Note: the PDK is modified. The flow below ran on IHP SG13G2 with a modified .lib file, in which the cells' delays, pin capacitances and power were randomly rescaled. The results are therefore not those of the original IHP SG13G2. The other PDK files (.lef, .gds, wire RC) are unchanged.

$ cat src/rtl/riscv_pkg.sv
// Shared types and constants for the data-memory port arbiter.
// Holds the FSM/owner enums and the latched transaction record.
package riscv_pkg;
   localparam int XLEN = 32;

   typedef enum logic [1:0] {ARB_IDLE, ARB_ISSUE, ARB_WAIT} arb_state_e;
   typedef enum logic {OWN_IF, OWN_LS} arb_owner_e;

   localparam logic [3:0] FETCH_BYTE_EN = 4'hF;

   // Fields captured at grant time and replayed on the memory bus in ISSUE.
   typedef struct packed {
      logic            we;
      logic [XLEN-1:0] addr;
      logic [XLEN-1:0] wdata;
      logic [3:0]      byte_en;
   } mem_txn_t;
endpackage

$ cat src/rtl/mem_port_arbiter_if.sv
// Bundles the fetch, LSU and memory handshakes seen by the arbiter.
// slave: arbiter side; master: requesters and memory side.
interface mem_port_arbiter_if;
   import riscv_pkg::*;

   logic            if_req, if_gnt, if_rvalid, if_err;
   logic [XLEN-1:0] if_addr, if_rdata;
   logic            ls_req, ls_we, ls_gnt, ls_rvalid, ls_err;
   logic [XLEN-1:0] ls_addr, ls_wdata, ls_rdata;
   logic [3:0]      ls_byte_en;
   logic            mem_req, mem_we, mem_gnt, mem_rvalid;
   logic [XLEN-1:0] mem_addr, mem_wdata, mem_rdata;
   logic [3:0]      mem_byte_en;

   modport slave (
      input  if_req, if_addr, ls_req, ls_we, ls_addr, ls_wdata, ls_byte_en,
             mem_gnt, mem_rvalid, mem_rdata,
      output if_gnt, if_rvalid, if_rdata, if_err, ls_gnt, ls_rvalid, ls_rdata,
             ls_err, mem_req, mem_we, mem_addr, mem_wdata, mem_byte_en
   );

   modport master (
      output if_req, if_addr, ls_req, ls_we, ls_addr, ls_wdata, ls_byte_en,
             mem_gnt, mem_rvalid, mem_rdata,
      input  if_gnt, if_rvalid, if_rdata, if_err, ls_gnt, ls_rvalid, ls_rdata,
             ls_err, mem_req, mem_we, mem_addr, mem_wdata, mem_byte_en
   );
endinterface

$ cat src/rtl/mem_port_arbiter_prio_select.sv
// Fixed LSU priority with a starvation override for fetch.
// Purely combinational; grants are mutually exclusive.
module arb_prio_select #(
   parameter int STARVE_LIMIT = 4,
   parameter int SW           = $clog2(STARVE_LIMIT + 1)
) (
   input  logic          if_req,
   input  logic          ls_req,
   input  logic [SW-1:0] starve_cnt,
   output logic          grant_if,
   output logic          grant_ls
);
   assign grant_if = if_req && (!ls_req || (starve_cnt == SW'(STARVE_LIMIT)));
   assign grant_ls = ls_req && !grant_if;
endmodule

$ cat src/rtl/mem_port_arbiter.sv
// Single-outstanding arbiter sharing the data-memory port between fetch and LSU.
// A hung memory is converted into an error response after MAX_WAIT cycles.
module mem_port_arbiter
   import riscv_pkg::*;
#(
   parameter int STARVE_LIMIT = 4,
   parameter int MAX_WAIT     = 255
) (
   input  logic             clk,
   input  logic             reset,
   mem_port_arbiter_if.slave bus
);
   localparam int SW = $clog2(STARVE_LIMIT + 1);
   localparam int WW = $clog2(MAX_WAIT + 1);

   arb_state_e    r_state, w_next;
   arb_owner_e    r_owner;
   logic [SW-1:0] r_starve;
   logic [WW-1:0] r_wait;
   mem_txn_t      r_txn;

   logic w_sel_if, w_sel_ls, w_if_gnt, w_ls_gnt, w_issue, w_in_wait;
   logic w_rsp, w_rsp_err, w_timeout;

   arb_prio_select #(.STARVE_LIMIT(STARVE_LIMIT), .SW(SW)) u_sel (
      .if_req     (bus.if_req),
      .ls_req     (bus.ls_req),
      .starve_cnt (r_starve),
      .grant_if   (w_sel_if),
      .grant_ls   (w_sel_ls)
   );

   // Reset gates every output so nothing leaks during the reset cycle.
   assign w_if_gnt  = (r_state == ARB_IDLE) && !reset && w_sel_if;
   assign w_ls_gnt  = (r_state == ARB_IDLE) && !reset && w_sel_ls;
   assign w_issue   = (r_state == ARB_ISSUE) && !reset;
   assign w_in_wait = (r_state == ARB_WAIT) && !reset;
   assign w_timeout = (r_wait == WW'(MAX_WAIT - 1));
   assign w_rsp     = w_in_wait && (bus.mem_rvalid || w_timeout);
   assign w_rsp_err = !bus.mem_rvalid;

   always_comb begin
      w_next = r_state;
      case (r_state)
         ARB_IDLE:  if (w_sel_if || w_sel_ls) w_next = ARB_ISSUE;
         ARB_ISSUE: if (bus.mem_gnt)          w_next = ARB_WAIT;
         ARB_WAIT:  if (bus.mem_rvalid || w_timeout) w_next = ARB_IDLE;
         default:   w_next = ARB_IDLE;
      endcase
   end

   always_ff @(posedge clk) begin
      if (reset) begin
         r_state  <= ARB_IDLE;
         r_owner  <= OWN_IF;
         r_starve <= '0;
         r_wait   <= '0;
         r_txn    <= '0;
      end else begin
         r_state <= w_next;
         if (w_if_gnt) begin
            r_owner  <= OWN_IF;
            r_txn    <= '{we: 1'b0, addr: bus.if_addr, wdata: '0, byte_en: FETCH_BYTE_EN};
            r_starve <= '0;
         end else if (w_ls_gnt) begin
            r_owner <= OWN_LS;
            r_txn   <= '{we: bus.ls_we, addr: bus.ls_addr, wdata: bus.ls_wdata,
                         byte_en: bus.ls_byte_en};
            // Count LSU wins only while fetch is actually waiting; saturate at the limit.
            if (!bus.if_req)                         r_starve <= '0;
            else if (r_starve != SW'(STARVE_LIMIT))  r_starve <= r_starve + SW'(1);
         end
         if (w_issue && bus.mem_gnt) r_wait <= '0;
         else if (w_in_wait)         r_wait <= r_wait + WW'(1);
      end
   end

   assign bus.if_gnt      = w_if_gnt;
   assign bus.ls_gnt      = w_ls_gnt;
   assign bus.mem_req     = w_issue;
   assign bus.mem_we      = w_issue && r_txn.we;
   assign bus.mem_addr    = w_issue ? r_txn.addr    : '0;
   assign bus.mem_wdata   = w_issue ? r_txn.wdata   : '0;
   assign bus.mem_byte_en = w_issue ? r_txn.byte_en : '0;

   assign bus.if_rvalid = w_rsp && (r_owner == OWN_IF);
   assign bus.if_err    = bus.if_rvalid && w_rsp_err;
   assign bus.if_rdata  = (bus.if_rvalid && !w_rsp_err) ? bus.mem_rdata : '0;
   assign bus.ls_rvalid = w_rsp && (r_owner == OWN_LS);
   assign bus.ls_err    = bus.ls_rvalid && w_rsp_err;
   assign bus.ls_rdata  = (bus.ls_rvalid && !w_rsp_err) ? bus.mem_rdata : '0;
endmodule

$ cat src/flat_wrapper.sv
// flat-port wrapper written by rule: the top's interface ports become plain ports
module mem_port_arbiter_flat import riscv_pkg::*;
#(
   parameter int STARVE_LIMIT = 4,
   parameter int MAX_WAIT     = 255
)
  (clk, reset, bus_if_req, bus_if_addr, bus_ls_req, bus_ls_we, bus_ls_addr, bus_ls_wdata, bus_ls_byte_en, bus_mem_gnt, bus_mem_rvalid, bus_mem_rdata, bus_if_gnt, bus_if_rvalid, bus_if_rdata, bus_if_err, bus_ls_gnt, bus_ls_rvalid, bus_ls_rdata, bus_ls_err, bus_mem_req, bus_mem_we, bus_mem_addr, bus_mem_wdata, bus_mem_byte_en);
  mem_port_arbiter_if bus_i ();
  input  logic clk;
  input  logic reset;
  input wire logic [$bits(bus_i.if_req)-1:0] bus_if_req;
  input wire logic [$bits(bus_i.if_addr)-1:0] bus_if_addr;
  input wire logic [$bits(bus_i.ls_req)-1:0] bus_ls_req;
  input wire logic [$bits(bus_i.ls_we)-1:0] bus_ls_we;
  input wire logic [$bits(bus_i.ls_addr)-1:0] bus_ls_addr;
  input wire logic [$bits(bus_i.ls_wdata)-1:0] bus_ls_wdata;
  input wire logic [$bits(bus_i.ls_byte_en)-1:0] bus_ls_byte_en;
  input wire logic [$bits(bus_i.mem_gnt)-1:0] bus_mem_gnt;
  input wire logic [$bits(bus_i.mem_rvalid)-1:0] bus_mem_rvalid;
  input wire logic [$bits(bus_i.mem_rdata)-1:0] bus_mem_rdata;
  output wire logic [$bits(bus_i.if_gnt)-1:0] bus_if_gnt;
  output wire logic [$bits(bus_i.if_rvalid)-1:0] bus_if_rvalid;
  output wire logic [$bits(bus_i.if_rdata)-1:0] bus_if_rdata;
  output wire logic [$bits(bus_i.if_err)-1:0] bus_if_err;
  output wire logic [$bits(bus_i.ls_gnt)-1:0] bus_ls_gnt;
  output wire logic [$bits(bus_i.ls_rvalid)-1:0] bus_ls_rvalid;
  output wire logic [$bits(bus_i.ls_rdata)-1:0] bus_ls_rdata;
  output wire logic [$bits(bus_i.ls_err)-1:0] bus_ls_err;
  output wire logic [$bits(bus_i.mem_req)-1:0] bus_mem_req;
  output wire logic [$bits(bus_i.mem_we)-1:0] bus_mem_we;
  output wire logic [$bits(bus_i.mem_addr)-1:0] bus_mem_addr;
  output wire logic [$bits(bus_i.mem_wdata)-1:0] bus_mem_wdata;
  output wire logic [$bits(bus_i.mem_byte_en)-1:0] bus_mem_byte_en;
  assign bus_i.if_req = bus_if_req;
  assign bus_i.if_addr = bus_if_addr;
  assign bus_i.ls_req = bus_ls_req;
  assign bus_i.ls_we = bus_ls_we;
  assign bus_i.ls_addr = bus_ls_addr;
  assign bus_i.ls_wdata = bus_ls_wdata;
  assign bus_i.ls_byte_en = bus_ls_byte_en;
  assign bus_i.mem_gnt = bus_mem_gnt;
  assign bus_i.mem_rvalid = bus_mem_rvalid;
  assign bus_i.mem_rdata = bus_mem_rdata;
  assign bus_if_gnt = bus_i.if_gnt;
  assign bus_if_rvalid = bus_i.if_rvalid;
  assign bus_if_rdata = bus_i.if_rdata;
  assign bus_if_err = bus_i.if_err;
  assign bus_ls_gnt = bus_i.ls_gnt;
  assign bus_ls_rvalid = bus_i.ls_rvalid;
  assign bus_ls_rdata = bus_i.ls_rdata;
  assign bus_ls_err = bus_i.ls_err;
  assign bus_mem_req = bus_i.mem_req;
  assign bus_mem_we = bus_i.mem_we;
  assign bus_mem_addr = bus_i.mem_addr;
  assign bus_mem_wdata = bus_i.mem_wdata;
  assign bus_mem_byte_en = bus_i.mem_byte_en;
  mem_port_arbiter #(.STARVE_LIMIT(STARVE_LIMIT), .MAX_WAIT(MAX_WAIT)) u_core (.clk(clk), .reset(reset), .bus(bus_i));
endmodule
$ cat config.mk
export PLATFORM = ihp-sg13g2
export DESIGN_NAME = mem_port_arbiter_flat
export DESIGN_NICKNAME = d
export VERILOG_FILES = /design/src/rtl/riscv_pkg.sv /design/src/rtl/mem_port_arbiter_if.sv /design/src/rtl/mem_port_arbiter_prio_select.sv /design/src/rtl/mem_port_arbiter.sv /design/src/flat_wrapper.sv
export SDC_FILE = /design/constraint.sdc
export NUM_CORES = 1
export LEC_CHECK = 0
export ABC_AREA = 1
export BUFFER_PORTS_ARGS = -buffer_cell sg13g2_buf_2
export CAP_MARGIN = 20
export CORE_ASPECT_RATIO = 0.6
export CORE_MARGIN = 20
export CORE_UTILIZATION = 30
export DETAILED_ROUTE_END_ITERATION = 8
export LIB_FILES = /design/modified/sg13g2_stdcell_typ_1p20V_25C.lib
export PLACE_DENSITY = 0.64
export SYNTH_ARGS = -nofsm -noshare
export SYNTH_HDL_FRONTEND = slang
export SYNTH_HIERARCHICAL = 1
export SYNTH_SLANG_ARGS = --single-unit
$ cat constraint.sdc
create_clock -name clk -period 0.9 [get_ports clk]
set_input_delay 0.045 -clock clk [delete_from_list [all_inputs] [get_ports clk]]
set_output_delay 0.045 -clock clk [all_outputs]
set_load 0.05 [all_outputs]
$ cat ihp-sg13g2_excerpts/config.mk
# Some lines of ihp-sg13g2/config.mk
# The design's config.mk overrides what is set with ?=.
export DONT_USE_CELLS += \
sg13g2_lgcp_1 \
sg13g2_sighold \
sg13g2_slgcp_1 \
sg13g2_dfrbp_2
export IO_PLACER_V ?= Metal2
export IO_PLACER_H ?= Metal3
export MIN_ROUTING_LAYER    ?= Metal2
export MAX_ROUTING_LAYER    ?= Metal5
$ cat ihp-sg13g2_excerpts/tech.lef
# Some lines of ihp-sg13g2/lef/sg13g2_tech.lef
LAYER Metal2
  TYPE ROUTING ;
  DIRECTION VERTICAL ;
  PITCH 0.48 ;
  WIDTH 0.20 ;
END Metal2
LAYER Metal3
  TYPE ROUTING ;
  DIRECTION HORIZONTAL ;
  PITCH 0.42 ;
  WIDTH 0.20 ;
END Metal3
LAYER Metal4
  TYPE ROUTING ;
  DIRECTION VERTICAL ;
  PITCH 0.48 ;
  WIDTH 0.20 ;
END Metal4
LAYER Metal5
  TYPE ROUTING ;
  DIRECTION HORIZONTAL ;
  PITCH 0.42 ;
  WIDTH 0.20 ;
END Metal5
# Some lines of ihp-sg13g2/lef/sg13g2_stdcell.lef
SITE CoreSite
  CLASS CORE ;
  SIZE 0.48 BY 3.78 ;
END CoreSite
$ cat ihp-sg13g2_excerpts/setRC.tcl
# Some lines of ihp-sg13g2/setRC.tcl
# kohm/um and pF/um, for estimates until the routed wires are extracted.
set_layer_rc -layer Metal2 -resistance 2.53519E-03 -capacitance 1.69121E-04
set_layer_rc -layer Metal3 -resistance 1.54329E-03 -capacitance 1.82832E-04
set_layer_rc -layer Metal4 -resistance 6.31424E-04 -capacitance 1.66454E-04
set_layer_rc -layer Metal5 -resistance 6.84051E-04 -capacitance 8.57431E-05
set_wire_rc -signal -resistance 2.07259E-03 -capacitance 1.73072E-04
set_wire_rc -clock -resistance 2.48603E-03 -capacitance 1.44812E-04
$ cat ihp-sg13g2_excerpts/modified/cells.lib
/* Modified .lib (not the original IHP SG13G2 values) */
/* Excerpt of the modified library that the flow read. Cells: for some kinds of gate, the type with
   the most instances after synthesis of the first run. Some cells of the worst setup path after
   synthesis of the first run are included. Delay tables are given for some arcs of that path, cut
   to the rows and columns near its slews and loads. Further tables are examples, with their first
   few index points only. Other cells, attributes and tables are omitted. */
/* /design/modified/sg13g2_stdcell_typ_1p20V_25C.lib (modified) */
library (sg13g2_stdcell_typ_1p20V_25C) {
  delay_model : table_lookup;
  capacitive_load_unit (1,pf);
  leakage_power_unit : "1pW";
  time_unit : "1ns";
  voltage_unit : "1V";
  input_threshold_pct_fall : 50;
  input_threshold_pct_rise : 50;
  nom_voltage : 1.2;
  output_threshold_pct_fall : 50;
  output_threshold_pct_rise : 50;
  slew_lower_threshold_pct_fall : 20;
  slew_lower_threshold_pct_rise : 20;
  slew_upper_threshold_pct_fall : 80;
  slew_upper_threshold_pct_rise : 80;
  power_lut_template (POWER_7x7ds1) {
    variable_1 : input_transition_time;
    variable_2 : total_output_net_capacitance;
  }
  lu_table_template (TIMING_DELAY_7x7ds1) {
    variable_1 : input_net_transition;
    variable_2 : total_output_net_capacitance;
  }
  power_lut_template (passive_POWER_7x1ds1) {
    variable_1 : input_transition_time;
  }
  cell (sg13g2_a21oi_1) {
    area : 9.072;
    cell_leakage_power : 74.41;
    pin (Y) {
      direction : "output";
      function : "!((A1*A2)+B1)";
      timing () {
        related_pin : "A1";
        timing_sense : negative_unate;
        timing_type : combinational;
        cell_rise (TIMING_DELAY_7x7ds1) {
          index_1 ("0.0186, 0.0966");
          index_2 ("0.001, 0.0234, 0.039");
          values ( \
            "0.045972, 0.175129, 0.263361", \
            "0.0711948, 0.206939, 0.295587" \
          );
        }
      }
    }
    pin (A1) {
      direction : "input";
      capacitance : 0.00268239;
    }
    pin (A2) {
      direction : "input";
      capacitance : 0.00271405;
    }
    pin (B1) {
      direction : "input";
      capacitance : 0.00256168;
    }
  }
  cell (sg13g2_buf_4) {
    area : 14.5152;
    pin (X) {
      direction : "output";
      function : "A";
      timing () {
        related_pin : "A";
        timing_sense : positive_unate;
        timing_type : combinational;
        cell_fall (TIMING_DELAY_7x7ds1) {
          index_1 ("0.0186, 0.0966, 0.174");
          index_2 ("0.001, 0.0936");
          values ( \
            "0.0655668, 0.132978", \
            "0.104837, 0.173308", \
            "0.130751, 0.201412" \
          );
        }
      }
    }
    pin (A) {
      direction : "input";
      capacitance : 0.00455364;
    }
  }
  cell (sg13g2_buf_8) {
    area : 23.5872;
    cell_leakage_power : 422.541;
    pin (X) {
      direction : "output";
      function : "A";
    }
    pin (A) {
      direction : "input";
      capacitance : 0.0105359;
    }
  }
  cell (sg13g2_dfrbpq_1) {
    area : 48.9888;
    cell_leakage_power : 459.464;
    pin (Q) {
      direction : "output";
      function : "IQ";
      timing () {
        related_pin : "CLK";
        timing_sense : non_unate;
        timing_type : rising_edge;
        cell_fall (TIMING_DELAY_7x7ds1) {
          index_1 ("0.0186, 0.0966, 0.174");
          index_2 ("0.001, 0.0234");
          values ( \
            "0.109542, 0.148474", \
            "0.136245, 0.175266", \
            "0.154196, 0.193196" \
          );
        }
      }
    }
    pin (CLK) {
      direction : "input";
      capacitance : 0.00296356;
      internal_power () {
        rise_power (passive_POWER_7x1ds1) {
          index_1 ("0.0186, 0.0966");
          values ( \
            "0.00762229, 0.00735574" \
          );
        }
      }
    }
    pin (D) {
      direction : "input";
      capacitance : 0.00151899;
    }
    pin (RESET_B) {
      direction : "input";
      capacitance : 0.00544273;
    }
    ff (IQ,IQN) {
      clear : "RESET_B'";
      clocked_on : "CLK";
      next_state : "D";
    }
  }
  cell (sg13g2_inv_1) {
    area : 5.4432;
    cell_leakage_power : 55.4428;
    pin (Y) {
      direction : "output";
      function : "!(A)";
      timing () {
        related_pin : "A";
        timing_sense : negative_unate;
        timing_type : combinational;
        cell_rise (TIMING_DELAY_7x7ds1) {
          index_1 ("0.0186, 0.0966, 0.174");
          index_2 ("0.001, 0.0234");
          values ( \
            "0.0205647, 0.0848969", \
            "0.0398334, 0.127379", \
            "0.0494593, 0.16103" \
          );
        }
      }
      internal_power () {
        related_pin : "A";
        rise_power (POWER_7x7ds1) {
          index_1 ("0.0186, 0.0966, 0.174");
          index_2 ("0.001, 0.0234, 0.039");
          values ( \
            "0.00116914, 0.00150345, 0.00149885", \
            "0.0011688, 0.00131735, 0.00137638", \
            "0.00131008, 0.00127447, 0.00131012" \
          );
        }
      }
    }
    pin (A) {
      direction : "input";
      capacitance : 0.0028101;
    }
  }
  cell (sg13g2_inv_2) {
    area : 7.2576;
    pin (Y) {
      direction : "output";
      function : "!(A)";
      timing () {
        related_pin : "A";
        timing_sense : negative_unate;
        timing_type : combinational;
        cell_fall (TIMING_DELAY_7x7ds1) {
          index_1 ("0.0966, 0.174");
          index_2 ("0.001, 0.0468, 0.078");
          values ( \
            "0.0342181, 0.117249, 0.15504", \
            "0.0429622, 0.15119, 0.195612" \
          );
        }
      }
    }
    pin (A) {
      direction : "input";
      capacitance : 0.00556138;
    }
  }
  cell (sg13g2_nand2_1) {
    area : 7.2576;
    cell_leakage_power : 67.4338;
    pin (Y) {
      direction : "output";
      function : "!(A*B)";
      timing () {
        related_pin : "A";
        timing_sense : negative_unate;
        timing_type : combinational;
        cell_fall (TIMING_DELAY_7x7ds1) {
          index_1 ("0.0186, 0.0966, 0.174");
          index_2 ("0.001, 0.0234");
          values ( \
            "0.0168836, 0.0695195", \
            "0.0296415, 0.0927354", \
            "0.0368327, 0.112671" \
          );
        }
      }
    }
    pin (A) {
      direction : "input";
      capacitance : 0.00303023;
    }
    pin (B) {
      direction : "input";
      capacitance : 0.00312703;
    }
  }
  cell (sg13g2_nor2_1) {
    area : 7.2576;
    cell_leakage_power : 70.485;
    pin (Y) {
      direction : "output";
      function : "!(A+B)";
      timing () {
        related_pin : "B";
        timing_sense : negative_unate;
        timing_type : combinational;
        cell_rise (TIMING_DELAY_7x7ds1) {
          index_1 ("0.0186, 0.0966, 0.174");
          index_2 ("0.0234, 0.039, 0.0648, 0.108");
          values ( \
            "0.114161, 0.175424, 0.276204, 0.445018", \
            "0.138168, 0.199499, 0.300667, 0.469765", \
            "0.160785, 0.222992, 0.324112, 0.493166" \
          );
        }
      }
      internal_power () {
        related_pin : "B";
        rise_power (POWER_7x7ds1) {
          index_1 ("0.0186, 0.0966, 0.174");
          index_2 ("0.001, 0.0234");
          values ( \
            "0.0023832, 0.00282896", \
            "0.0022942, 0.00255872", \
            "0.00245861, 0.00253512" \
          );
        }
      }
    }
    pin (A) {
      direction : "input";
      capacitance : 0.00252376;
    }
    pin (B) {
      direction : "input";
      capacitance : 0.00242282;
    }
  }
  cell (sg13g2_nor2_2) {
    area : 10.8864;
    pin (Y) {
      direction : "output";
      function : "!(A+B)";
      timing () {
        related_pin : "B";
        timing_sense : negative_unate;
        timing_type : combinational;
        cell_rise (TIMING_DELAY_7x7ds1) {
          index_1 ("0.0186, 0.0966, 0.174");
          index_2 ("0.0234, 0.039, 0.0648");
          values ( \
            "0.0675357, 0.098583, 0.149437", \
            "0.0906046, 0.122349, 0.17356", \
            "0.109897, 0.144449, 0.19707" \
          );
        }
      }
    }
    pin (A) {
      direction : "input";
      capacitance : 0.00481676;
    }
    pin (B) {
      direction : "input";
      capacitance : 0.00465159;
    }
  }
  cell (sg13g2_o21ai_1) {
    area : 9.072;
    cell_leakage_power : 65.8528;
    pin (Y) {
      direction : "output";
      function : "!((A1+A2)*B1)";
      timing () {
        related_pin : "A1";
        timing_sense : negative_unate;
        timing_type : combinational;
        cell_rise (TIMING_DELAY_7x7ds1) {
          index_1 ("0.0186, 0.0966, 0.174");
          index_2 ("0.001, 0.0234");
          values ( \
            "0.0661731, 0.221391", \
            "0.0943948, 0.253472", \
            "0.112745, 0.280927" \
          );
        }
      }
    }
    pin (A1) {
      direction : "input";
      capacitance : 0.00411329;
    }
    pin (A2) {
      direction : "input";
      capacitance : 0.00407553;
    }
    pin (B1) {
      direction : "input";
      capacitance : 0.00391575;
    }
  }
  cell (sg13g2_tiehi) {
    area : 7.2576;
    cell_leakage_power : 31.3557;
    pin (L_HI) {
      direction : "output";
      function : "1";
    }
  }
  cell (sg13g2_xnor2_1) {
    area : 14.5152;
    cell_leakage_power : 169.447;
    pin (Y) {
      direction : "output";
      function : "!(A^B)";
      timing () {
        related_pin : "A";
        timing_sense : non_unate;
        timing_type : combinational;
        cell_rise (TIMING_DELAY_7x7ds1) {
          index_1 ("0.0186, 0.0966");
          index_2 ("0.001, 0.0234, 0.039");
          values ( \
            "0.0304618, 0.104392, 0.154754", \
            "0.0458852, 0.122406, 0.172972" \
          );
        }
      }
    }
    pin (A) {
      direction : "input";
      capacitance : 0.0062964;
    }
    pin (B) {
      direction : "input";
      capacitance : 0.00569891;
    }
  }
}
Results with the modified .lib:
# Cells and area after synthesis of the first run, for the excerpt's cell types
[synth_cell_usage]
columns = ["cell_type", "count", "total_area_um2"]
rows = [
  ["nor2_1", 192, 1393.5],
  ["inv_1", 146, 794.7],
  ["dfrbpq_1", 83, 4066.1],
  ["nand2_1", 79, 573.4],
  ["o21ai_1", 34, 308.4],
  ["nor2_2", 30, 326.6],
  ["buf_8", 11, 259.5],
  ["buf_4", 10, 145.2],
  ["inv_2", 3, 21.8],
  ["a21oi_1", 2, 18.1],
  ["xnor2_1", 1, 14.5],
  ["tiehi", 1, 7.3],
  ["other types (14)", 167, 2003.1],
  ["all cells", 759, 9932.0],
]

# Worst setup path after synthesis of the first run, arc by arc
# No wires, ideal clock.
[synth_launch]
path_kind = "register to output"
launch_clock_arrival_ns = 0.0000
[synth_arcs]
columns = ["cell_type", "pins", "edge_in_out", "input_transition_ns", "fanout", "load_pF", "cell_delay_ns", "t_out_ns"]
rows = [
  ["dfrbpq_1", "CLK->Q", "rise->fall", 0.0000, 3, 0.0106, 0.1199, 0.1199],
  ["inv_1", "A->Y", "fall->rise", 0.0299, 2, 0.0078, 0.0440, 0.1639],
  ["nand2_1", "A->Y", "rise->fall", 0.0417, 2, 0.0073, 0.0363, 0.2002],
  ["nor2_2", "B->Y", "fall->rise", 0.0318, 3, 0.0587, 0.1415, 0.3417],
  ["inv_2", "A->Y", "rise->fall", 0.1739, 6, 0.0181, 0.0834, 0.4251],
  ["buf_4", "A->X", "fall->fall", 0.0599, 10, 0.0256, 0.1044, 0.5295],
  ["buf_4", "A->X", "fall->fall", 0.0373, 10, 0.0236, 0.0915, 0.6210],
  ["nor2_1", "B->Y", "fall->rise", 0.0351, 1, 0.0500, 0.2235, 0.8446],
]
[synth_capture]
arrival_time_ns = 0.8446
t_required_ns = 0.8550
setup_slack_ns = 0.0104

Results with the modified .lib:
==> qor.txt, run 1 <==
=============================================================================
Tot GR Track Use ...............................................        8.93%
Tap cells ......................................................            0
Area Overhead vs Synth .........................................        98.8%
Worst-case register-to-register setup slack ....................     -0.20 ns
Comb pwr share .................................................        21.4%
Sequential share of power ......................................        37.3%
Share of the cycle needed by the critical path after routing ...         126%
Overall overflow remaining after global route ..................            0
Horiz. Die Dim .................................................       275 um
Setup slack of the critical path after layout ..................    -0.237 ns
TritonRoute pass-1 iters .......................................            5
Top post-synthesis cells by area ............................... dfrbpq_1 41%, nor2_1 14%, inv_1 8.0%
Sink of the worst hold path .................................... u_core/r_owner
CTS Buffer Depth ...............................................            2
Num ports ......................................................          279
Vias per cell ..................................................         4.76
Total wire length ..............................................      34.9 mm
Worst Setup Path Type .......................................... flip-flop to primary output
Post-route design area .........................................   19,700 um2
Avg Synthesized Cell Area ......................................     13.1 um2
Clock Root Buffer ..............................................        buf_8
Slew Limit Headroom ............................................        90.7%
Minimum period implied by the final worst setup slack ..........      1.14 ns
Proportion of layout cells with a drive suffix above 1 .........        47.4%
End of the worst register-to-register path ..................... u_core/r_txn[40]
Per-cell routed wire length ....................................      26.2 um
Fill cell instance count of the final layout ...................        1,558
Worst setup SP type ............................................    flip-flop
Post-Route Skew ................................................   0.00328 ns
End-of-flow core utilization ...................................        61.8%
Number of buffers added on ports ...............................          278
Antenna violations before repair ...............................            0
Routed via count ...............................................        6,337
Clock insertion delay at the later pin of the skew report ......      0.34 ns
Required time at the endpoint of the critical path .............      0.85 ns
Failing checks ................................................. fanout limit, setup timing
Measured slew at the worst slew-check pin ......................     0.233 ns
Row Count ......................................................           36
Global placer's final weighted congestion ......................        0.579
Clock net sink count ...........................................           83
Power per Cell Area ............................................   496 nW/um2
Final count of pins violating max slew .........................            0
H-tree depth ...................................................            4
Number of global-route vias before repair ......................        6,433
Class of the worst hold path ................................... input pin to flip-flop
Maximum Capacitance Violations .................................            0
Nets ...........................................................        1,458
Placed instance area ...........................................   13,300 um2
RR Startpoint .................................................. u_core/r_state[1]
Max-fanout violation count .....................................            1
Number of warnings reported in the yosys synthesis log .........            5
Area share of xor/xnor cells in the synthesized design .........       0.146%
Arrival @ worst endpoint .......................................      1.09 ns
Number of antenna diodes .......................................            0
Drt drc ........................................................            0
R2R depth ......................................................           11
WHS ............................................................    0.0415 ns
Fraction of power consumed by the clock network ................        41.3%
Initial standard-cell utilization of the core ..................        31.1%
Achievable frequency ...........................................      879 MHz
Share of cell area taken by muxes after synthesis ..............           0%
Die span in y ..................................................       181 um
Clock tree from TritonCTS ......................................         done
Number of library cell types mapped by synthesis ...............           26
NetSw ..........................................................    0.00239 W
Kind of capture point of the worst setup path .................. primary output
IR Drop Worst-Case VDD .........................................     0.0117 V
Result of the run .............................................. complete, but fails checks
HPWL after detailed placement ..................................      23.1 mm
Area fraction in compound gates after synthesis ................        3.29%
Share of the synthesized area in the top cell type .............        40.9%
Final hold violation count .....................................            0
Cells on Worst Hold Path .......................................            5
Core region area ...............................................   31,900 um2
Full die area ..................................................   49,700 um2
Synthesized-area fraction occupied by and/or/nand/nor cells ....        39.3%
Wire length of the first global-routing pass ...................      50.2 mm
Min-Delay Startpoint ...........................................        reset
Portion of the post-synthesis area used by sequential elements .        40.9%
Total power ....................................................    0.00978 W
Area of the mapped netlist .....................................     9930 um2
RSZ-0062 raised after global routing ...........................         true
Post-Syn Instances .............................................          759
Net Sw Frac ....................................................        24.4%
Final-report setup violation count .............................          210
Count of antenna-violating nets left after detailed routing ....            0
Largest area contributor in the netlist ........................     dfrbpq_1
Maximum number of pins on one net before global-route repair ...           17
First-iteration detailed-routing DRC count .....................          333
Number of storage elements in the synthesis netlist ............           83
Clock-pin transition on the worst setup and hold timing paths ..      0.03 ns
Primary FF master, synth .......................................     dfrbpq_1
Internal power .................................................    0.00740 W
Dominant combinational cell family by area after synthesis ..... simple AND/OR/NAND/NOR gates
Worst-path maximum fanout ......................................            4
Total leakage power ............................................       608 nW
CTS buffer count ...............................................           17
=============================================================================
layer usage:
layer	GRT usage, %	up-vias	wire length [um]
Metal1	-	3339	-
Metal2	25.4	2867	21700
Metal3	11.5	131	12000
Metal4	0.500	0	1190
Metal5	0	-	0
timing repair:
item	in CTS	in global routing
setup endpoints to repair	197	213
hold endpoints to repair	75	1
resized for setup	481	34
setup buffers	29	9
hold buffers	104	1
pin swaps	19	11
worst max-delay path: stages, from the launching register on:
cell and delay, ns:
dfrbpq_2 0.14, inv_4 0.03, nand2_2 0.03, nor2_2 0.05, inv_4 0.06, buf_1 0.10
buf_8 0.09, buf_1 0.09, nor2_2 0.05, buf_8 0.10
area by class of cell:
cell class / instances / area [um2] / area share, %
sequential: 83 / 4070 / 20.6
tie: 83 / 602 / 3.05
inverter: 151 / 871 / 4.41
multi-input combinational: 481 / 4760 / 24.1
clock buffer: 30 / 867 / 4.39
timing repair buffer: 502 / 8570 / 43.4
cell usage in the layout, fill, tap and decap left out:
cell and instances:
buf_4 20, dlygate4sd3_1 105, tiehi 83, inv_2 4
nor2b_1 34, nand2b_1 4, nor3_1 20, dfrbpq_1 79
o21ai_1 34, inv_8 2, nor2_2 145, buf_16 39
nor4_1 1, inv_1 142, nor3_2 30, nand2_1 69
buf_8 165, dfrbpq_2 4, nor2b_2 37, a21oi_1 2
nor2_1 77, xnor2_1 1, buf_2 166, nand2b_2 1
nand2_2 14, nand3_1 10, nand4_1 2, inv_4 3
buf_1 37
per-stage QoR:
step	TNS [ns]	std cells	setup WS (ns)
after floorplan	0	841	0.0104
after global placement	-1.58	1162	-0.0856
after detailed placement	-2.16	1162	-0.107
after CTS	-34.35	1322	-0.260
after global routing	-51.51	1330	-0.326
final	-35.12	1330	-0.237
registers in the layout (all words and copies together), names as in the netlist:
| signal | count |
|---|---|
| u_core/r_txn | 69 |
| u_core/r_wait | 8 |
| u_core/r_starve | 3 |
| u_core/r_state | 2 |
| u_core/r_owner | 1 |
synthesized netlist by cell type (3+ instances only):
library cell,count
nand3_1,10
o21ai_1,34
nor2b_1,45
inv_2,3
dfrbpq_1,83
nor2b_2,26
buf_16,5
nor2_2,30
buf_2,6
nor2_1,192
nand2_2,4
buf_4,10
buf_8,11
nand2_1,79
inv_1,146
buf_1,11
nor3_1,23
nor3_2,27
nand2b_1,4
kinds of logic (layout without fill, tap and decap cells):
group	after synthesis	in the layout
XOR/XNOR	1	1
other	1	83
buffers and inverters	194	683
flip-flops	83	83
AO/OA/AOI/OAI	36	36
AND/OR/NAND/NOR	444	444
how the worst max path moves through the flow:
stage | from | endpoint | slack, ns | depth (start not counted)
final | u_core/r_state[1] | bus_mem_addr[10] | -0.24 | 9
after detailed placement | u_core/r_starve[0] | u_core/r_txn[66] | -0.11 | 13
after floorplan | u_core/r_state[1] | bus_mem_wdata[21] | 0.01 | 7
after global placement | u_core/r_starve[0] | u_core/r_txn[65] | -0.09 | 13
after CTS | u_core/r_state[1] | bus_mem_wdata[2] | -0.26 | 9
after global routing | u_core/r_state[1] | bus_mem_addr[28] | -0.33 | 9
power by group through the flow:
stage	registers [W]	clock network (W)	logic, W
floorplan	0.00367	0	0.000837
global placement	0.00367	0	0.00127
detailed placement	0.00368	0	0.00128
CTS	0.00364	0.00417	0.00200
global route	0.00366	0.00429	0.00224
finish	0.00365	0.00404	0.00209
No activity file was read; power rests on OpenSTA's default activity.
==> run 2, diff against run 1 <==
--- a/config.mk
+++ b/config.mk
@@ -5,7 +5,7 @@
 export SDC_FILE = /design/constraint.sdc
 export NUM_CORES = 1
 export LEC_CHECK = 0
-export ABC_AREA = 1
+export ABC_AREA = 0
 export BUFFER_PORTS_ARGS = -buffer_cell sg13g2_buf_2
 export CAP_MARGIN = 20
 export CORE_ASPECT_RATIO = 0.6
@@ -13,7 +13,7 @@
 export CORE_UTILIZATION = 30
 export DETAILED_ROUTE_END_ITERATION = 8
 export LIB_FILES = /design/modified/sg13g2_stdcell_typ_1p20V_25C.lib
-export PLACE_DENSITY = 0.64
+export PLACE_DENSITY = 0.65
 export SYNTH_ARGS = -nofsm -noshare
 export SYNTH_HDL_FRONTEND = slang
 export SYNTH_HIERARCHICAL = 1
Results with the modified .lib:
==> qor.txt, run 2 <==
=============================================================================
Result of the run .............................................. complete, but fails checks
Failing checks ................................................. fanout limit, setup timing
Most common cell after layout, fill and taps aside .............        buf_8
Leading cell types by count after synthesis .................... 133 x and2_1, 102 x nand2_1, 83 x dfrbpq_1
Maximum Capacitance Violations .................................            0
Detail Route Metal4 WL .........................................      1.49 mm
Total wire length ..............................................      32.5 mm
Num ports ......................................................          279
Wire length of the first global-routing pass ...................      45.5 mm
Proportion of layout cells with a drive suffix above 1 .........        46.2%
Power per Cell Area ............................................   521 nW/um2
Number of library cell types mapped by synthesis ...............           32
Post-Route Skew ................................................   0.00684 ns
Area of the mapped netlist .....................................     8820 um2
Portion of the post-synthesis area used by sequential elements .        46.1%
Library cell with the highest instance count after synthesis ...       and2_1
Antenna violations before repair ...............................            0
Largest register by flop count ................................. u_core/r_txn
Achievable frequency ...........................................      792 MHz
Final count of pins violating max slew .........................            0
Worst-path maximum fanout ......................................            8
Top post-synthesis cells by area ............................... dfrbpq_1 46%, and2_1 14%, nand2_1 8.4%
Avg Synthesized Cell Area ......................................     16.0 um2
Kind of capture point of the worst setup path .................. primary output
H-tree depth ...................................................            4
Nets ...........................................................        1,235
TritonRoute pass-1 iters .......................................            4
Maximum number of pins on one net before global-route repair ...           17
WL Metal3 ......................................................      11.4 mm
Number of warnings reported in the yosys synthesis log .........            5
Max-fanout violation count .....................................            1
Measured slew at the worst slew-check pin ......................     0.227 ns
Clock tree from TritonCTS ......................................         done
Number of antenna diodes .......................................            0
Total leakage power ............................................       532 nW
Share of the synthesized area in the top cell type .............        46.1%
Clock net sink count ...........................................           83
Primary FF master, synth .......................................     dfrbpq_1
Number of flip-flops under the largest register name ...........           69
Initial standard-cell utilization of the core ..................        31.1%
Class of the worst hold path ................................... input pin to flip-flop
Number of global-route vias before repair ......................        5,863
Tot GR Track Use ...............................................        9.03%
Final hold violation count .....................................            0
Total power ....................................................    0.00935 W
Area Overhead vs Synth .........................................         103%
Required time at the endpoint of the critical path .............      0.85 ns
WHS ............................................................    0.0143 ns
Placed instance area ...........................................   12,200 um2
Share of the cycle needed by the critical path after routing ...         140%
Row Count ......................................................           34
Setup slack of the critical path after layout ..................    -0.363 ns
Largest area contributor in the netlist ........................     dfrbpq_1
Clock Root Buffer ..............................................        buf_8
Drt drc ........................................................            0
Worst setup SP type ............................................    flip-flop
HPWL after detailed placement ..................................      21.7 mm
RSZ-0062 raised after global routing ...........................         true
Overall overflow remaining after global route ..................            0
Global placer's final weighted congestion ......................        0.570
Post-route design area .........................................   17,900 um2
CTS Buffer Depth ...............................................            2
Per-cell routed wire length ....................................      29.3 um
Fill cell instance count of the final layout ...................        1,325
Post-Syn Instances .............................................          550
Largest registers .............................................. u_core/r_txn x69, u_core/r_wait x8, u_core/r_starve x3
CTS buffer count ...............................................           17
Worst Setup Path Type .......................................... flip-flop to primary output
Most frequent cells in the layout .............................. 188 x buf_8, 170 x buf_2, 105 x dlygate4sd3_1
Full die area ..................................................   45,200 um2
Final-report setup violation count .............................          218
Clock-pin transition on the worst setup and hold timing paths ..      0.03 ns
Routed length on Metal2 ........................................      19.5 mm
Number of storage elements in the synthesis netlist ............           83
Clock insertion delay at the later pin of the skew report ......      0.34 ns
Die span in y ..................................................       173 um
Minimum period implied by the final worst setup slack ..........      1.26 ns
Horiz. Die Dim .................................................       261 um
Count of antenna-violating nets left after detailed routing ....            0
End-of-flow core utilization ...................................        63.2%
Slew Limit Headroom ............................................        91.0%
Tap cells ......................................................            0
Core region area ...............................................   28,400 um2
Number of buffers added on ports ...............................          278
Routed via count ...............................................        5,761
First-iteration detailed-routing DRC count .....................          316
Sum of negative setup slack ....................................    -54.56 ns
Arrival @ worst endpoint .......................................      1.22 ns
IR Drop Worst-Case VDD .........................................    0.00767 V
Vias per cell ..................................................         5.20
=============================================================================
==> run 2: cells by family (layout without fill, tap and decap cells) <==
family                    after synthesis  count (layout)  share of synthesized area [%]
DFF                                    83              83                           46.1
xor gates and xnor gates                7               7                           1.15
AOI/OAI and AO/OA                     117             117                           14.9
and+or+nand+nor                       281             281                           27.3
other                                   1              83                         0.0823
buffers and inverters                  61             536                           10.5
==> run 2: path summary, 6_finish.rpt <==
| check | start | end | slack, ns | cells after the start |
|---|---|---|---|---|
| setup / recovery | u_core/r_state[0] | bus_ls_rdata[0] | -0.36 | 8 |
| hold reg to reg | u_core/r_txn[16] | u_core/r_txn[16] | 0.21 | 2 |
| setup reg to reg | u_core/r_state[0] | u_core/r_txn[52] | -0.29 | 11 |
| hold / removal | reset | u_core/r_state[1] | 0.01 | 5 |
==> run 2: what timing repair did <==
action / CTS / global route
hold buffers: 105 / 0
pin swaps: 137 / 52
endpoints found under the hold margin: 74 / 0
endpoints found under the setup margin: 182 / 214
setup buffers: 18 / 12
resized for setup: 348 / 94
cloned: 0 / 0
==> run 2: power by group <==
group	internal [W]	switching, W
Clock	0.00263	0.00143
Combinational	0.000887	0.000731
Sequential	0.00361	0.0000635
Total	0.00712	0.00222
==> run 2: layer usage <==
metal,track usage (%),part of all wire (%),vias to the layer above
Metal5,0,0,-
Metal4,0.0599,4.6,0
Metal3,11.9,35,180
Metal2,26.0,60,2678
Metal1,-,-,2903
==> run 2: area by class of cell <==
type | count | area [um2] | share of cell area [%]
clock buffer | 30 | 867 | 4.83
inverter | 15 | 94.3 | 0.526
multi-input combinational | 405 | 3990 | 22.2
sequential | 83 | 4080 | 22.7
tie | 83 | 602 | 3.36
timing repair buffer | 491 | 8310 | 46.3
==> run 2: metrics by stage <==
stage / setup WS (ns) / cells
final: -0.363 / 1107
after global placement: -0.0568 / 945
after floorplan: 0.00478 / 632
after CTS: -0.342 / 1097
after detailed placement: -0.0863 / 945
after global routing: -0.418 / 1107
==> run 2: critical path, stage by stage (launching register included) <==
cell	delay [ns]
dfrbpq_2	0.14
buf_8	0.07
nor2_2	0.05
nand2_2	0.05
nor3_2	0.15
buf_8	0.14
buf_8	0.08
and2_1	0.09
buf_8	0.10
==> run 3, diff against run 2 <==
--- a/config.mk
+++ b/config.mk
@@ -14,6 +14,7 @@
 export DETAILED_ROUTE_END_ITERATION = 8
 export LIB_FILES = /design/modified/sg13g2_stdcell_typ_1p20V_25C.lib
 export PLACE_DENSITY = 0.65
+export SKIP_LAST_GASP = 1
 export SYNTH_ARGS = -nofsm -noshare
 export SYNTH_HDL_FRONTEND = slang
 export SYNTH_HIERARCHICAL = 1
Results with the modified .lib:
==> qor.txt, run 3 (synthesis gave the netlist of run 2 again) <==
============================================================================
Cell Count, Final, Fillers Out ................................        1,107
Antenna violations before repair ..............................            0
Num ports .....................................................          279
Share of the cycle needed by the critical path after routing ..         140%
H-tree depth ..................................................            4
Max-fanout violation count ....................................            1
Maximum Capacitance Violations ................................            0
Clock-pin transition on the worst setup and hold timing paths .      0.03 ns
Result of the run ............................................. complete, but fails checks
WHS ...........................................................    0.0153 ns
CTS Buffer Depth ..............................................            2
Core region area ..............................................   28,400 um2
Overall overflow remaining after global route .................            0
Post-Route Skew ...............................................   0.00448 ns
Clock Root Buffer .............................................        buf_8
Final-report setup violation count ............................          217
Cell count after placement ....................................          945
Arrival @ worst endpoint ......................................      1.22 ns
Worst-path maximum fanout .....................................            8
Drt drc .......................................................            0
Horiz. Die Dim ................................................       261 um
Measured slew at the worst slew-check pin .....................     0.236 ns
Worst setup SP type ...........................................    flip-flop
Worst path slowest cell .......................................       nor3_2
Cell-by-cell listing of the critical path ..................... buf_8 -> nor2_2 -> nand2_2 -> nor3_2 -> buf_8 -> buf_8 -> and2_1 -> buf_8
Clock net sink count ..........................................           83
Worst Setup Path Type ......................................... flip-flop to primary output
Count of antenna-violating nets left after detailed routing ...            0
WL Metal3 .....................................................      11.5 mm
Worst Setup Slack post-DPL ....................................   -0.0863 ns
Required time at the endpoint of the critical path ............      0.85 ns
Wire length of the first global-routing pass ..................      45.1 mm
Minimum period implied by the final worst setup slack .........      1.26 ns
RSZ-0062 raised after global routing ..........................         true
Routed via count ..............................................        5,693
Per-cell routed wire length ...................................      29.1 um
Metal4 GRT Util ...............................................      0.0299%
Clock tree from TritonCTS .....................................         done
Tot GR Track Use ..............................................        8.92%
Detail Route Metal4 WL ........................................       913 um
Vias per cell .................................................         5.14
Most frequent cells in the layout ............................. 186 x buf_8, 168 x buf_2, 105 x dlygate4sd3_1
Number of global-route vias before repair .....................        5,834
Final count of pins violating max slew ........................            0
Full die area .................................................   45,200 um2
Largest register by flop count ................................ u_core/r_txn
Setup slack of the critical path after layout .................    -0.362 ns
Metal2 track utilization from global routing ..................        25.8%
Number of antenna diodes ......................................            0
Final hold violation count ....................................            0
Area Overhead vs Synth ........................................         103%
Power per Cell Area ...........................................   521 nW/um2
Number of buffers added on ports ..............................          278
CTS buffer count ..............................................           17
Kind of capture point of the worst setup path ................. primary output
TritonRoute pass-1 iters ......................................            4
Clock insertion delay at the later pin of the skew report .....      0.34 ns
Number of flip-flops under the largest register name ..........           69
Cell occurring most often along the worst timing path .........        buf_8
Row Count .....................................................           34
Proportion of layout cells with a drive suffix above 1 ........        45.5%
IR Drop Worst-Case VDD ........................................    0.00767 V
Total leakage power ...........................................       531 nW
Class of the worst hold path .................................. input pin to flip-flop
GRT busiest layer .............................................       Metal2
Die span in y .................................................       173 um
Nets ..........................................................        1,235
Tap cells .....................................................            0
Slew Limit Headroom ...........................................        90.6%
Largest registers ............................................. u_core/r_txn x69, u_core/r_wait x8, u_core/r_starve x3
Global placer's final weighted congestion .....................        0.570
HPWL after detailed placement .................................      21.7 mm
Achievable frequency ..........................................      793 MHz
Largest incremental delay on the critical path ................      0.15 ns
Total wire length .............................................      32.2 mm
Metal3 routing resource usage after global routing ............        11.8%
First-iteration detailed-routing DRC count ....................          288
Initial standard-cell utilization of the core .................        31.1%
Most common cell after layout, fill and taps aside ............        buf_8
Maximum number of pins on one net before global-route repair ..           17
Routed length on Metal2 .......................................      19.8 mm
Failing checks ................................................ fanout limit, setup timing
============================================================================
==> run 3: worst paths after layout <==
| check | endpoint | depth (start not counted) | slack (ns) | start |
|---|---|---|---|---|
| max | bus_ls_rdata[0] | 8 | -0.36 | u_core/r_state[0] |
| min | u_core/r_state[1] | 5 | 0.02 | reset |
| max reg2reg | u_core/r_txn[53] | 11 | -0.30 | u_core/r_state[0] |
| min reg2reg | u_core/r_txn[22] | 2 | 0.21 | u_core/r_txn[22] |
==> run 3: area by class of cell <==
class | count | area [um2]
tie | 83 | 602
multi-input combinational | 405 | 3980
clock buffer | 30 | 867
inverter | 15 | 94.3
sequential | 83 | 4080
fill | 1339 | 10500
timing repair buffer | 491 | 8270
==> run 3: worst max-delay path, delay by kind of cell, from the launching register on <==
| family | cells | cell delay, ns |
|---|---|---|
| buffers and inverters | 4 | 0.39 |
| and+or+nand+nor | 4 | 0.34 |
| DFF | 1 | 0.14 |
==> run 3: stage by stage <==
step                      setup TNS (ns)  utilization [%]  instance area, um2  total power (W)
final                             -55.07             63.1               17900          0.00932
after global routing              -67.29             63.1               17900          0.00968
after CTS                         -45.80             60.9               17300          0.00931
after detailed placement           -3.41             43.1               12200          0.00472
after global placement             -2.09             43.1               12200          0.00471
after floorplan                        0                -                9410          0.00425
==> run 3: where the power goes <==
part	internal [W]	switching, W
logic	0.000878	0.000727
clock network	0.00263	0.00142
registers	0.00361	0.0000624
==> run 3: per-layer routing <==
layer | part of all wire [%] | vias to the layer above
Metal1 | - | 2903
Metal2 | 62 | 2655
Metal3 | 36 | 133
Metal4 | 2.8 | 2
Metal5 | 0.016 | -
==> run 3: repair_timing <==
item | in CTS | in global routing
setup buffers | 18 | 12
cloned | 0 | 0
resized for setup | 328 | 103
pin swaps | 137 | 39
setup endpoints to repair | 182 | 214
hold endpoints to repair | 74 | 0
hold buffers | 105 | 0
